File: src/rtl/debounce_pkg.sv
// Shared FSM state encoding, default parameters and saturating counter helpers
// for the button debouncer.
package debounce_pkg;

  localparam logic [1:0] ST_IDLE       = 2'd0;
  localparam logic [1:0] ST_PRESS_PEND = 2'd1;
  localparam logic [1:0] ST_HELD       = 2'd2;
  localparam logic [1:0] ST_REL_PEND   = 2'd3;

  localparam int         DEF_NBTN           = 4;
  localparam int         DEF_STABLE_SAMPLES = 3;
  localparam int         DEF_REPEAT_DELAY   = 8;
  localparam int         DEF_REPEAT_RATE    = 3;
  localparam logic [3:0] DEF_REPEAT_MASK    = 4'b0011;

  function automatic logic [3:0] sat_inc4(input logic [3:0] v);
    return (v == 4'hF) ? v : v + 4'd1;
  endfunction

  function automatic logic [7:0] sat_dec8(input logic [7:0] v);
    return (v == 8'd0) ? v : v - 8'd1;
  endfunction

endpackage

File: src/rtl/debounce_chan.sv
// One debounce channel: IDLE/PRESS_PEND/HELD/REL_PEND FSM plus auto-repeat counter.
// Pulses appear one clk after the deciding sample_en cycle; no backpressure.
module debounce_chan
  import debounce_pkg::*;
#(
  parameter int STABLE_SAMPLES = DEF_STABLE_SAMPLES,
  parameter int REPEAT_DELAY   = DEF_REPEAT_DELAY,
  parameter int REPEAT_RATE    = DEF_REPEAT_RATE,
  parameter bit REPEAT_EN      = 1'b1
) (
  input  logic clk,
  input  logic rst,
  input  logic sample_en,
  input  logic sample,
  output logic level,
  output logic press_pulse,
  output logic release_pulse
);

  localparam logic [3:0] STABLE_N = 4'(STABLE_SAMPLES);
  localparam logic [7:0] DELAY_N  = 8'(REPEAT_DELAY);
  localparam logic [7:0] RATE_N   = 8'(REPEAT_RATE);

  logic [1:0] state_q, state_d;
  logic [3:0] cnt_q, cnt_d;
  logic [7:0] rep_cnt_q, rep_cnt_d;
  logic       press_q, press_d;
  logic       rel_q, rel_d;
  logic [3:0] cnt_inc;
  logic [7:0] rep_dec;

  always_comb begin
    state_d   = state_q;
    cnt_d     = cnt_q;
    rep_cnt_d = rep_cnt_q;
    press_d   = 1'b0;
    rel_d     = 1'b0;
    cnt_inc   = sat_inc4(cnt_q);
    rep_dec   = sat_dec8(rep_cnt_q);
    if (sample_en) begin
      case (state_q)
        ST_IDLE: begin
          if (sample) begin
            if (STABLE_N == 4'd1) begin
              state_d   = ST_HELD;
              cnt_d     = 4'd0;
              rep_cnt_d = DELAY_N;
              press_d   = 1'b1;
            end else begin
              state_d = ST_PRESS_PEND;
              cnt_d   = 4'd1;
            end
          end
        end
        ST_PRESS_PEND: begin
          if (!sample) begin
            state_d = ST_IDLE;
            cnt_d   = 4'd0;
          end else if (cnt_inc >= STABLE_N) begin
            state_d   = ST_HELD;
            cnt_d     = 4'd0;
            rep_cnt_d = DELAY_N;
            press_d   = 1'b1;
          end else begin
            cnt_d = cnt_inc;
          end
        end
        ST_HELD: begin
          if (!sample) begin
            if (STABLE_N == 4'd1) begin
              state_d = ST_IDLE;
              rel_d   = 1'b1;
            end else begin
              state_d = ST_REL_PEND;
              cnt_d   = 4'd1;
            end
          end else if (REPEAT_EN) begin
            // Reaching zero fires a repeat and rearms at the faster rate.
            if (rep_dec == 8'd0) begin
              press_d   = 1'b1;
              rep_cnt_d = RATE_N;
            end else begin
              rep_cnt_d = rep_dec;
            end
          end
        end
        default: begin
          if (sample) begin
            state_d = ST_HELD;
            cnt_d   = 4'd0;
          end else if (cnt_inc >= STABLE_N) begin
            state_d = ST_IDLE;
            cnt_d   = 4'd0;
            rel_d   = 1'b1;
          end else begin
            cnt_d = cnt_inc;
          end
        end
      endcase
    end
  end

  always_ff @(posedge clk) begin
    if (rst) begin
      state_q   <= ST_IDLE;
      cnt_q     <= 4'd0;
      rep_cnt_q <= 8'd0;
      press_q   <= 1'b0;
      rel_q     <= 1'b0;
    end else begin
      state_q   <= state_d;
      cnt_q     <= cnt_d;
      rep_cnt_q <= rep_cnt_d;
      press_q   <= press_d;
      rel_q     <= rel_d;
    end
  end

  assign level         = (state_q == ST_HELD) || (state_q == ST_REL_PEND);
  assign press_pulse   = press_q;
  assign release_pulse = rel_q;

endmodule

File: src/rtl/btn_debouncer.sv
// Multi-channel button debouncer with auto-repeat; shared tick sync/edge detect.
// sample_en lags the db_tick pin edge by 3 clk, events by one more; no backpressure.
module btn_debouncer
  import debounce_pkg::*;
#(
  parameter int              NBTN           = DEF_NBTN,
  parameter int              STABLE_SAMPLES = DEF_STABLE_SAMPLES,
  parameter int              REPEAT_DELAY   = DEF_REPEAT_DELAY,
  parameter int              REPEAT_RATE    = DEF_REPEAT_RATE,
  parameter logic [NBTN-1:0] REPEAT_MASK    = NBTN'(DEF_REPEAT_MASK)
) (
  input  logic            clk,
  input  logic            rst,
  input  logic            db_tick,
  input  logic [NBTN-1:0] btn_raw,
  output logic [NBTN-1:0] btn_level,
  output logic [NBTN-1:0] btn_press,
  output logic [NBTN-1:0] btn_release
);

  logic            tick_s1_q, tick_s1_d;
  logic            tick_s2_q, tick_s2_d;
  logic            tick_prev_q, tick_prev_d;
  logic            sample_en_q, sample_en_d;
  logic [NBTN-1:0] btn_s1_q, btn_s1_d;
  logic [NBTN-1:0] btn_s2_q, btn_s2_d;

  always_comb begin
    tick_s1_d   = db_tick;
    tick_s2_d   = tick_s1_q;
    tick_prev_d = tick_s2_q;
    sample_en_d = tick_s2_q & ~tick_prev_q;
    btn_s1_d    = btn_raw;
    btn_s2_d    = btn_s1_q;
  end

  always_ff @(posedge clk) begin
    if (rst) begin
      tick_s1_q   <= 1'b0;
      tick_s2_q   <= 1'b0;
      tick_prev_q <= 1'b0;
      sample_en_q <= 1'b0;
      btn_s1_q    <= '0;
      btn_s2_q    <= '0;
    end else begin
      tick_s1_q   <= tick_s1_d;
      tick_s2_q   <= tick_s2_d;
      tick_prev_q <= tick_prev_d;
      sample_en_q <= sample_en_d;
      btn_s1_q    <= btn_s1_d;
      btn_s2_q    <= btn_s2_d;
    end
  end

  for (genvar i = 0; i < NBTN; i++) begin : g_chan
    debounce_chan #(
      .STABLE_SAMPLES(STABLE_SAMPLES),
      .REPEAT_DELAY  (REPEAT_DELAY),
      .REPEAT_RATE   (REPEAT_RATE),
      .REPEAT_EN     (REPEAT_MASK[i])
    ) u_chan (
      .clk          (clk),
      .rst          (rst),
      .sample_en    (sample_en_q),
      .sample       (btn_s2_q[i]),
      .level        (btn_level[i]),
      .press_pulse  (btn_press[i]),
      .release_pulse(btn_release[i])
    );
  end

endmodule

File: config.mk
export PLATFORM = asap7
export DESIGN_NAME = btn_debouncer
export DESIGN_NICKNAME = d
export VERILOG_FILES = /design/src/rtl/debounce_pkg.sv /design/src/rtl/debounce_chan.sv /design/src/rtl/btn_debouncer.sv
export SDC_FILE = /design/constraint.sdc
export NUM_CORES = 1
export LEC_CHECK = 0
export ABC_AREA = 0
export BUFFER_PORTS_ARGS = -buffer_cell BUFx4_ASAP7_75t_R
export CAP_MARGIN = 20
export CORE_MARGIN = 0.5
export CORE_UTILIZATION = 50
export CORNER = BC
export CTS_CLUSTER_SIZE = 24
export DETAILED_ROUTE_END_ITERATION = 16
export PLACE_DENSITY_LB_ADDON = 0.12
export SYNTH_ARGS = -nofsm -noshare
export SYNTH_HDL_FRONTEND = slang
export SYNTH_HIERARCHICAL = 1
export SYNTH_MINIMUM_KEEP_SIZE = 0
export SYNTH_SLANG_ARGS = --single-unit
File: constraint.sdc
# times in ps, capacitances in fF
create_clock -name clk -period 210 [get_ports clk]
set_input_delay 63 -clock clk [delete_from_list [all_inputs] [get_ports clk]]
set_output_delay 63 -clock clk [all_outputs]
set_load 2 [all_outputs]
==> impl_metrics.csv, run 1 <==
group,metric,value,unit
critical_path,cp-end-kind,"output pin",
detailed_routing,num_vias,2382,
clock_tree,cts-buffers-inserted,5,
min_path,min_delay_path_depth,2,
timing,setup_ws,7.18,ps
synthesis,syn_area,37.7,um^2
layout,finalNetCount,321,
timing,period_share,96.6,%
critical_path,critPathSlowestCell,"DFFHQNx1",
die,rows,32,
place,place_congestion,0.561,
die,die_y,9.69,um
clock_tree,cts_tree,"done",
global_routing,grt_util_all_layers,7.50,%
synthesis,yosysWarnings,36,
timing,setup_tns,0,ps
detailed_routing,via_per_inst,6.28,
clock_tree,cts_resized,0,
global_routing,grt_pass1_vias,2176,
synthesis,syn-num-nets,297,
power,p_leak,27.9,nW
global_routing,grt_first_pass_wirelength,901,um
detailed_routing,ant_nets,0,
die,start_util,50.5,%
critical_path,worst_r2r_path_depth,5,
timing,fmax,4930,MHz
synthesis,synth_comb_area_leader,"simple AND/OR/NAND/NOR gates",
detailed_routing,drt_iter0_markers,32,
critical_path,critical_path_class,"flip-flop to output pin",
place,dp_cells,371,
synthesis,synthXorXnorAreaFrac,3.05,%
die,fp.dieW,9.69,um
synthesis,synth_fa_ha_area_share,0,%
timing,max_slew_margin,83.4,%
synthesis,ys_seq_elements,52,
timing,clock-skew-final,5.30,ps
die,num_io_pins,19,
place,place_ws,24.6,ps
die,fp.dieArea,93.8,um^2
timing,tightestPinTransition,53.0,ps
layout,final_cell_area,42.4,um^2
place,dpl.hpwl,390,um
synthesis,synth.avg_cell_area,0.130,um^2
detailed_routing,wl,528,um
critical_path,critPathTopFamily,"flip-flops",
run,max_cap_violations,0,
critical_path,timing.critical_path.cells,"INVx1, BUFx4",
synthesis,synth-compound-area-share,21.2,%
layout,regArea,15.2,um^2
layout,fill_cells,417,
synthesis,ys_seq_area_share,40.2,%
critical_path,cp.required,147,ps
detailed_routing,drc,0,
critical_path,cp.depth,2,
timing,fin_crit,203,ps
power,ir_drop,5.94,mV
clock_tree,cts.sinks,52,
layout,area_growth,12.4,%
detailed_routing,drtPass1Iterations,4,
timing,setup_viol,0,
critical_path,crit_arrival,140,ps
power,powerDensity,14100,nW/um^2
clock_tree,clk_path_buf_depth,2,
timing,final_hold_viol_count,0,
place,placed_area,41.2,um^2
layout,final_util,56.8,%
layout,layout-drive-gt1-share,38.1,%
clock_tree,ctsHoldBuffers,0,
timing,slew_violations,0,
layout,num_antenna_cells,0,
clock_tree,clkTransAtPathRegs,41,ps
clock_tree,cts-htree-levels,2,
critical_path,slowest_delay,54,ps
synthesis,syn_inst,290,
synthesis,ys.flop_type,"DFFHQNx1",
min_path,min_path_type,"primary input to flip-flop",
place,port-buffer-count,18,
layout,instances_no_fill,379,
clock_tree,post-cts-setup-buffers,0,
die,design.core.area,74.6,um^2
global_routing,gr-total-overflow,0,
global_routing,grt_max_degree,20,
synthesis,ys_async_sr_fraction,0,%
clock_tree,cts-root-buf,"BUFx2",
layout,multi_input_area,19.5,um^2
clock_tree,clkLatencyLatePin,45,ps
detailed_routing,wire_per_inst,1.39,um
critical_path,crit_fanout,5,
critical_path,crit_buf_inv,2,
synthesis,synth.distinct_cells,35,
run_status,status,"completed",
synthesis,synth_simple_gate_area_share,27.4,%
critical_path,cp-start-kind,"flip-flop",
timing,rsz0062_at_grt,"no",
-- metrics by stage --
stage	hold WS [ps]	total power [mW]
CTS	29.8	0.604
floorplan	32.6	0.410
detailed placement	33.0	0.419
finish	31.1	0.599
global placement	32.9	0.419
global route	26.1	0.615
-- area by class of cell --
| cell class | count | area share, % |
|---|---|---|
| flip-flops and latches | 52 | 35.8 |
| clock inverters | 3 | 1.86 |
| multi-input cells | 182 | 45.9 |
| well taps | 64 | 4.40 |
| repair buffers | 26 | 6.12 |
| clock buffers | 5 | 0.860 |
| inverters | 47 | 5.06 |
-- report_power, final --
group	leakage, nW	switching [mW]	internal [mW]
clock	0.525	0.143	0.0505
combinational	18.9	0.0157	0.0119
sequential	8.54	0.00219	0.375
-- cell families (layout without fill, tap and decap cells) --
kind of cell    Yosys count  in the layout
compound gates           73             73
xor+xnor                  7              7
buf+inv                  56             81
flops                    52             52
simple gates            102            102
-- cell usage after synthesis, drive strengths merged (3+ instances only) --
cell / number / area share (%)
AND5: 7 / 3.6
OR3: 7 / 1.7
AO21: 15 / 3.5
DFFHQN: 52 / 40
NAND2: 18 / 4.2
OR4: 10 / 2.7
AND3: 11 / 2.6
OA211: 12 / 3.7
AND4: 5 / 1.5
NOR2: 19 / 4.7
INV: 47 / 5.6
AND2: 17 / 4.3
AOI21: 10 / 3.1
AO22: 3 / 1.2
OAI21: 3 / 0.93
OA21: 24 / 6.5
XOR2: 3 / 1.3
OR2: 7 / 1.9
XNOR2: 4 / 1.8
BUF: 9 / 2.6
-- state kept, by name, indices dropped and copies added (netlist names), 4 cells and up --
name and count:
btn_s1_q 4, btn_s2_q 4, g_chan.u_chan/cnt_q 8, g_chan.u_chan/press_pulse 4, g_chan.u_chan/release_pulse 4, g_chan.u_chan/rep_cnt_q 16, g_chan.u_chan/state_q 8
-- cells in the final DEF, fill, tap and decap left out, types with 2 or more instances in the layout --
cell type	count
AO32x1	2
OAI21x1	3
OR3x2	2
OR2x4	3
OR3x1	5
OR2x2	4
AOI211x1	2
NAND2x1	18
AND5x1	4
AND3x1	11
AND5x2	3
BUFx4	18
OAI22x1	2
AOI21x1	10
AO21x1	15
INVx1	41
XOR2x2	3
XNOR2x1	2
DFFHQNx1	52
AO22x2	3
AND2x2	15
XNOR2x2	2
NOR2x2	2
BUFx3	7
AND4x2	4
OA21x2	24
INVx2	6
OA211x2	12
BUFx2	5
OR4x1	9
AND2x4	2
NOR2x1	17
-- path summary, 6_finish.rpt --
kind                                              start                                         end  slack (ps)
min reg2reg                      btn_s1_q[3]$_SDFF_PP0_                      btn_s2_q[3]$_SDFF_PP0_          35
min                                             db_tick                        tick_s1_q$_SDFF_PP0_          31
max            g_chan[1].u_chan/state_q[1]$_SDFFE_PP0P_                                btn_level[1]           7
max reg2reg  g_chan[0].u_chan/rep_cnt_q[1]$_SDFFE_PP0P_  g_chan[0].u_chan/rep_cnt_q[1]$_SDFFE_PP0P_          26
-- per-layer routing --
metal	track usage, %	vias to the layer above	wire length, um
M7	0	-	0
M6	0	0	0
M5	2.16	0	10
M4	1.81	18	32
M3	15.1	92	261
M2	17.3	1247	222
M1	-	1025	-
(Power assumes the default switching activity.)
==> inputs of run 2 (changes only) <==
==> constraint.sdc (replaced) <==
# times in ps, capacitances in fF
create_clock -name clk -period 240 [get_ports clk]
set_input_delay 72 -clock clk [delete_from_list [all_inputs] [get_ports clk]]
set_output_delay 72 -clock clk [all_outputs]
set_load 2 [all_outputs]
==> run 2 against run 1 <==
  * Clock-buffer cell count is the same
  * Register-to-register slack gained 17 ps
  * Clock power shrank 12%
  * Combinational power shrank 12%
==> impl_metrics.csv, run 2 (synthesis gave the netlist of run 1 again) <==
group,metric,value,unit
die,num_io_pins,19,
power,powerDensity,12500,nW/um^2
detailed_routing,drc,0,
layout,num_antenna_cells,0,
timing,slew_violations,0,
layout,largest_reg_flops,16,
layout,area_growth,11.5,%
clock_tree,ctsHoldBuffers,0,
die,die_y,9.69,um
detailed_routing,wire_per_inst,1.39,um
detailed_routing,dr_wl_m4,18,um
timing,rsz0062_at_grt,"no",
detailed_routing,drt_iter0_markers,34,
die,start_util,50.5,%
critical_path,critPathSlowestCell,"DFFHQNx1",
layout,instances_no_fill,376,
critical_path,critical_path_class,"flip-flop to output pin",
layout,layout_common_cells,"DFFHQNx1 (52), INVx1 (42), OA21x2 (24)",
clock_tree,clkTransAtPathRegs,42,ps
die,rows,32,
timing,fin_hold_ws,35.2,ps
timing,max_slew_margin,82.5,%
run,max_cap_violations,0,
detailed_routing,num_vias,2328,
global_routing,grt_max_degree,20,
global_routing,grt_util_all_layers,7.81,%
critical_path,slowest_delay,54,ps
clock_tree,cts_resized,0,
layout,layout-drive-gt1-share,37.2,%
clock_tree,cts.sinks,52,
detailed_routing,drtPass1Iterations,3,
place,place_ws,47.8,ps
place,dp_cells,368,
critical_path,critPathTopFamily,"flip-flops",
critical_path,cp-end-kind,"output pin",
detailed_routing,via_per_inst,6.19,
die,fp.dieW,9.69,um
power,ir_drop,2.80,mV
critical_path,cp-start-kind,"flip-flop",
clock_tree,clk_path_buf_depth,2,
global_routing,grt_pass1_vias,2240,
detailed_routing,wl,524,um
layout,reg_top3,"g_chan.u_chan/rep_cnt_q: 16 flops, g_chan.u_chan/cnt_q: 8 flops, g_chan.u_chan/state_q: 8 flops",
place,port-buffer-count,18,
clock_tree,post-cts-setup-buffers,0,
detailed_routing,m2_length,233,um
critical_path,crit_buf_inv,2,
layout,finalNetCount,318,
timing,setup_tns,0,ps
layout,largest_register,"g_chan.u_chan/rep_cnt_q",
global_routing,gr-total-overflow,0,
global_routing,grt_first_pass_wirelength,918,um
timing,setup_viol,0,
critical_path,crit_fanout,5,
timing,tightestPinTransition,56.0,ps
clock_tree,cts-root-buf,"BUFx2",
clock_tree,clkLatencyLatePin,46,ps
layout,fill_cells,397,
timing,period_share,88.6,%
layout,layout_commonest_cell,"DFFHQNx1",
die,fp.dieArea,93.8,um^2
timing,clock-skew-final,5.35,ps
detailed_routing,wl_m3,258,um
run_status,status,"completed",
critical_path,timing.critical_path.cells,"INVx1, BUFx4",
place,place_congestion,0.546,
timing,fin_crit,213,ps
timing,setup_ws,27.2,ps
detailed_routing,ant_nets,0,
critical_path,cp.required,168,ps
critical_path,crit_arrival,141,ps
clock_tree,cts-htree-levels,2,
place,dpl.hpwl,382,um
timing,final_hold_viol_count,0,
die,design.core.area,74.6,um^2
min_path,min_path_type,"flip-flop to flip-flop",
timing,fmax,4700,MHz
clock_tree,cts_tree,"done",
clock_tree,cts-buffers-inserted,5,
power,p_leak,27.3,nW
-- run 2: cell count changes in the layout (fill, tap and decap cells not counted), sizes merged --
cell  change
BUF       -3
-- run 2: cell type report --
type	count	area, um^2	area share, %
timing repair buffer	23	2.27	5.41
multi-input combinational	182	19.5	46.3
clock inverter	3	0.787	1.87
inverter	47	2.13	5.06
clock buffer	5	0.365	0.867
tap	64	1.87	4.44
sequential	52	15.2	36.1
-- run 2: metrics by stage --
step,utilization [%],total power [mW],area (um^2)
2_1_floorplan,-,0.359,37.7
3_3_place_gp,54.8,0.367,40.9
3_5_place_dp,54.8,0.367,40.9
4_1_cts,56.3,0.529,42.0
5_1_grt,56.3,0.541,42.0
6_report,56.3,0.525,42.0
-- run 2: final timing paths --
path | start | end | slack (ps) | depth (start not counted)
setup / recovery | g_chan[1].u_chan/state_q[1]$_SDFFE_PP0P_ | btn_level[1] | 27 | 2
hold / removal | btn_s1_q[1]$_SDFF_PP0_ | btn_s2_q[1]$_SDFF_PP0_ | 35 | 1
setup reg to reg | g_chan[1].u_chan/rep_cnt_q[0]$_SDFFE_PP0P_ | g_chan[1].u_chan/rep_cnt_q[1]$_SDFFE_PP0P_ | 43 | 5
hold reg to reg | btn_s1_q[1]$_SDFF_PP0_ | btn_s2_q[1]$_SDFF_PP0_ | 35 | 1
-- run 2: power by group --
group / switching [mW] / internal, mW / total (mW)
clock: 0.127 / 0.0442 / 0.171
combinational: 0.0138 / 0.0104 / 0.0242
sequential: 0.00191 / 0.328 / 0.330
-- run 2: routing by layer --
metal	vias to the layer above	track usage, %	part of all wire, %
M7	-	0	0
M6	0	0	0
M5	0	2.86	2.5
M4	20	1.90	3.4
M3	60	15.6	49
M2	1229	17.7	44
M1	1019	-	-
-- run 2: worst reg2reg max path, stage delays in order, from the launching register on --
cell and delay, ps:
DFFHQNx1 65, AND5x2 37, AO32x1 23, AND5x2 32, AO21x1 14, OA21x2 15
==> inputs of run 3 (changes only) <==
--- a/config.mk
+++ b/config.mk
@@ -9,10 +9,11 @@
 export BUFFER_PORTS_ARGS = -buffer_cell BUFx4_ASAP7_75t_R
 export CAP_MARGIN = 20
 export CORE_MARGIN = 0.5
-export CORE_UTILIZATION = 50
+export CORE_UTILIZATION = 64
 export CORNER = BC
 export CTS_CLUSTER_SIZE = 24
 export DETAILED_ROUTE_END_ITERATION = 16
+export HOLD_SLACK_MARGIN = 3.0
 export PLACE_DENSITY_LB_ADDON = 0.12
 export SYNTH_ARGS = -nofsm -noshare
 export SYNTH_HDL_FRONTEND = slang
==> run 3 against run 2 <==
  * Die area shrank 20%
  * Cell count shrank 2.4%
  * Core utilization up 16 points
  * Non-clock buffer count fell by 1
  * Final area fell by 1.4%
  * Sequential power barely moved
  * Largest cell class unchanged
  * Setup slack better by 1.0 ps
  * Highest routed layer unchanged
  * Total power shrank 1.8%
==> impl_metrics.csv, run 3 (synthesis gave the netlist of run 1 again) <==
group,metric,value,unit
detailed_routing,drc,0,
global_routing,grt_max_degree,19,
timing,fin_crit,212,ps
global_routing,gr-total-overflow,0,
detailed_routing,dr_wl_m4,25,um
place,place_congestion,0.568,
timing,clock-skew-final,5.14,ps
timing,setup_ws,28.3,ps
detailed_routing,wl_m3,273,um
clock_tree,ctsHoldBuffers,0,
timing,max_slew_margin,82.3,%
global_routing,grt_util_all_layers,8.81,%
detailed_routing,ant_nets,0,
timing,setup_viol,0,
detailed_routing,num_vias,2401,
die,fp.dieArea,75.3,um^2
clock_tree,cts_resized,0,
critical_path,cp-end-kind,"output pin",
clock_tree,cts-root-buf,"BUFx2",
clock_tree,cts-htree-levels,2,
layout,num_antenna_cells,0,
critical_path,cp-start-kind,"flip-flop",
power,ir_drop,4.47,mV
place,place_ws,49.0,ps
clock_tree,cts_tree,"done",
layout,layout_common_cells,"DFFHQNx1 (52), INVx1 (42), OA21x2 (24)",
critical_path,timing.critical_path.cells,"INVx1, BUFx4",
layout,area_growth,9.94,%
die,num_io_pins,19,
layout,layout_commonest_cell,"DFFHQNx1",
timing,slew_violations,0,
critical_path,crit_fanout,5,
run,max_cap_violations,0,
critical_path,critical_path_class,"flip-flop to output pin",
layout,layout-drive-gt1-share,37.0,%
critical_path,cp.required,168,ps
die,start_util,65.5,%
die,die_y,8.68,um
clock_tree,cts-buffers-inserted,5,
power,p_leak,27.2,nW
min_path,min_path_type,"flip-flop to flip-flop",
die,design.core.area,57.6,um^2
die,fp.dieW,8.68,um
timing,setup_tns,0,ps
clock_tree,post-cts-setup-buffers,0,
critical_path,critPathSlowestCell,"DFFHQNx1",
detailed_routing,wl,517,um
detailed_routing,drt_iter0_markers,35,
timing,fin_hold_ws,35.7,ps
timing,tightestPinTransition,56.8,ps
layout,finalNetCount,317,
global_routing,grt_first_pass_wirelength,897,um
place,port-buffer-count,18,
layout,reg_top3,"g_chan.u_chan/rep_cnt_q: 16 flops, g_chan.u_chan/cnt_q: 8 flops, g_chan.u_chan/state_q: 8 flops",
place,dpl.hpwl,382,um
timing,period_share,88.2,%
detailed_routing,m2_length,212,um
layout,largest_register,"g_chan.u_chan/rep_cnt_q",
detailed_routing,via_per_inst,6.54,
die,rows,28,
global_routing,grt_pass1_vias,2189,
layout,largest_reg_flops,16,
detailed_routing,wire_per_inst,1.41,um
timing,final_hold_viol_count,0,
timing,fmax,4720,MHz
clock_tree,clk_path_buf_depth,2,
detailed_routing,drtPass1Iterations,3,
power,powerDensity,12400,nW/um^2
critical_path,slowest_delay,53,ps
run_status,status,"completed",
critical_path,crit_arrival,140,ps
clock_tree,clkLatencyLatePin,45,ps
timing,rsz0062_at_grt,"no",
clock_tree,cts.sinks,52,
clock_tree,clkTransAtPathRegs,40,ps
==> run 3: cell types whose count changed in the layout (fill, tap and decap cells not counted) <==
cell	delta
INVx5	+2
BUFx3	-1
CKINVDCx6p67	-1
INVx6	-1
==> run 3: per-stage QoR <==
stage	utilization [%]	instance area, um^2	power, mW	std cells
after floorplan	-	37.7	0.359	290
after global placement	70.5	40.6	0.366	359
after detailed placement	70.5	40.6	0.366	359
after CTS	72.0	41.5	0.517	367
after global routing	72.0	41.5	0.526	367
final	72.0	41.5	0.516	367
==> run 3: final timing paths <==
check | start | end | slack (ps) | cells after the start
worst min register to register | btn_s1_q[1]$_SDFF_PP0_ | btn_s2_q[1]$_SDFF_PP0_ | 36 | 1
worst min-delay path | btn_s1_q[1]$_SDFF_PP0_ | btn_s2_q[1]$_SDFF_PP0_ | 36 | 1
worst max register to register | g_chan[1].u_chan/rep_cnt_q[1]$_SDFFE_PP0P_ | g_chan[1].u_chan/rep_cnt_q[0]$_SDFFE_PP0P_ | 48 | 5
worst max-delay path | g_chan[1].u_chan/state_q[1]$_SDFFE_PP0P_ | btn_level[1] | 28 | 2
==> run 3: power by group <==
part | switching, mW | internal [mW] | leakage [nW]
Combinational | 0.0137 | 0.0100 | 18.2
Sequential | 0.00191 | 0.328 | 8.54
Clock | 0.120 | 0.0419 | 0.474
==> run 3: metal layers <==
layer,track usage [%],share of wire (%)
M7,0,0
M6,0,0
M5,1.64,1.2
M4,2.22,4.8
M3,18.4,53
M2,20.4,41
==> run 3: cell type report <==
cell class                 instances  area [um^2]
timing repair buffer              22         2.19
tap                               56         1.63
clock buffer                       5        0.365
inverter                          47         2.13
sequential                        52         15.2
fill                             288         16.1
clock inverter                     3        0.525
multi-input combinational        182         19.5
==> run 3: worst max-delay path, delay by kind of cell (launching register included) <==
kind / cells / cell delay (ps)
flip-flops: 1 / 53
buffers and inverters: 2 / 42
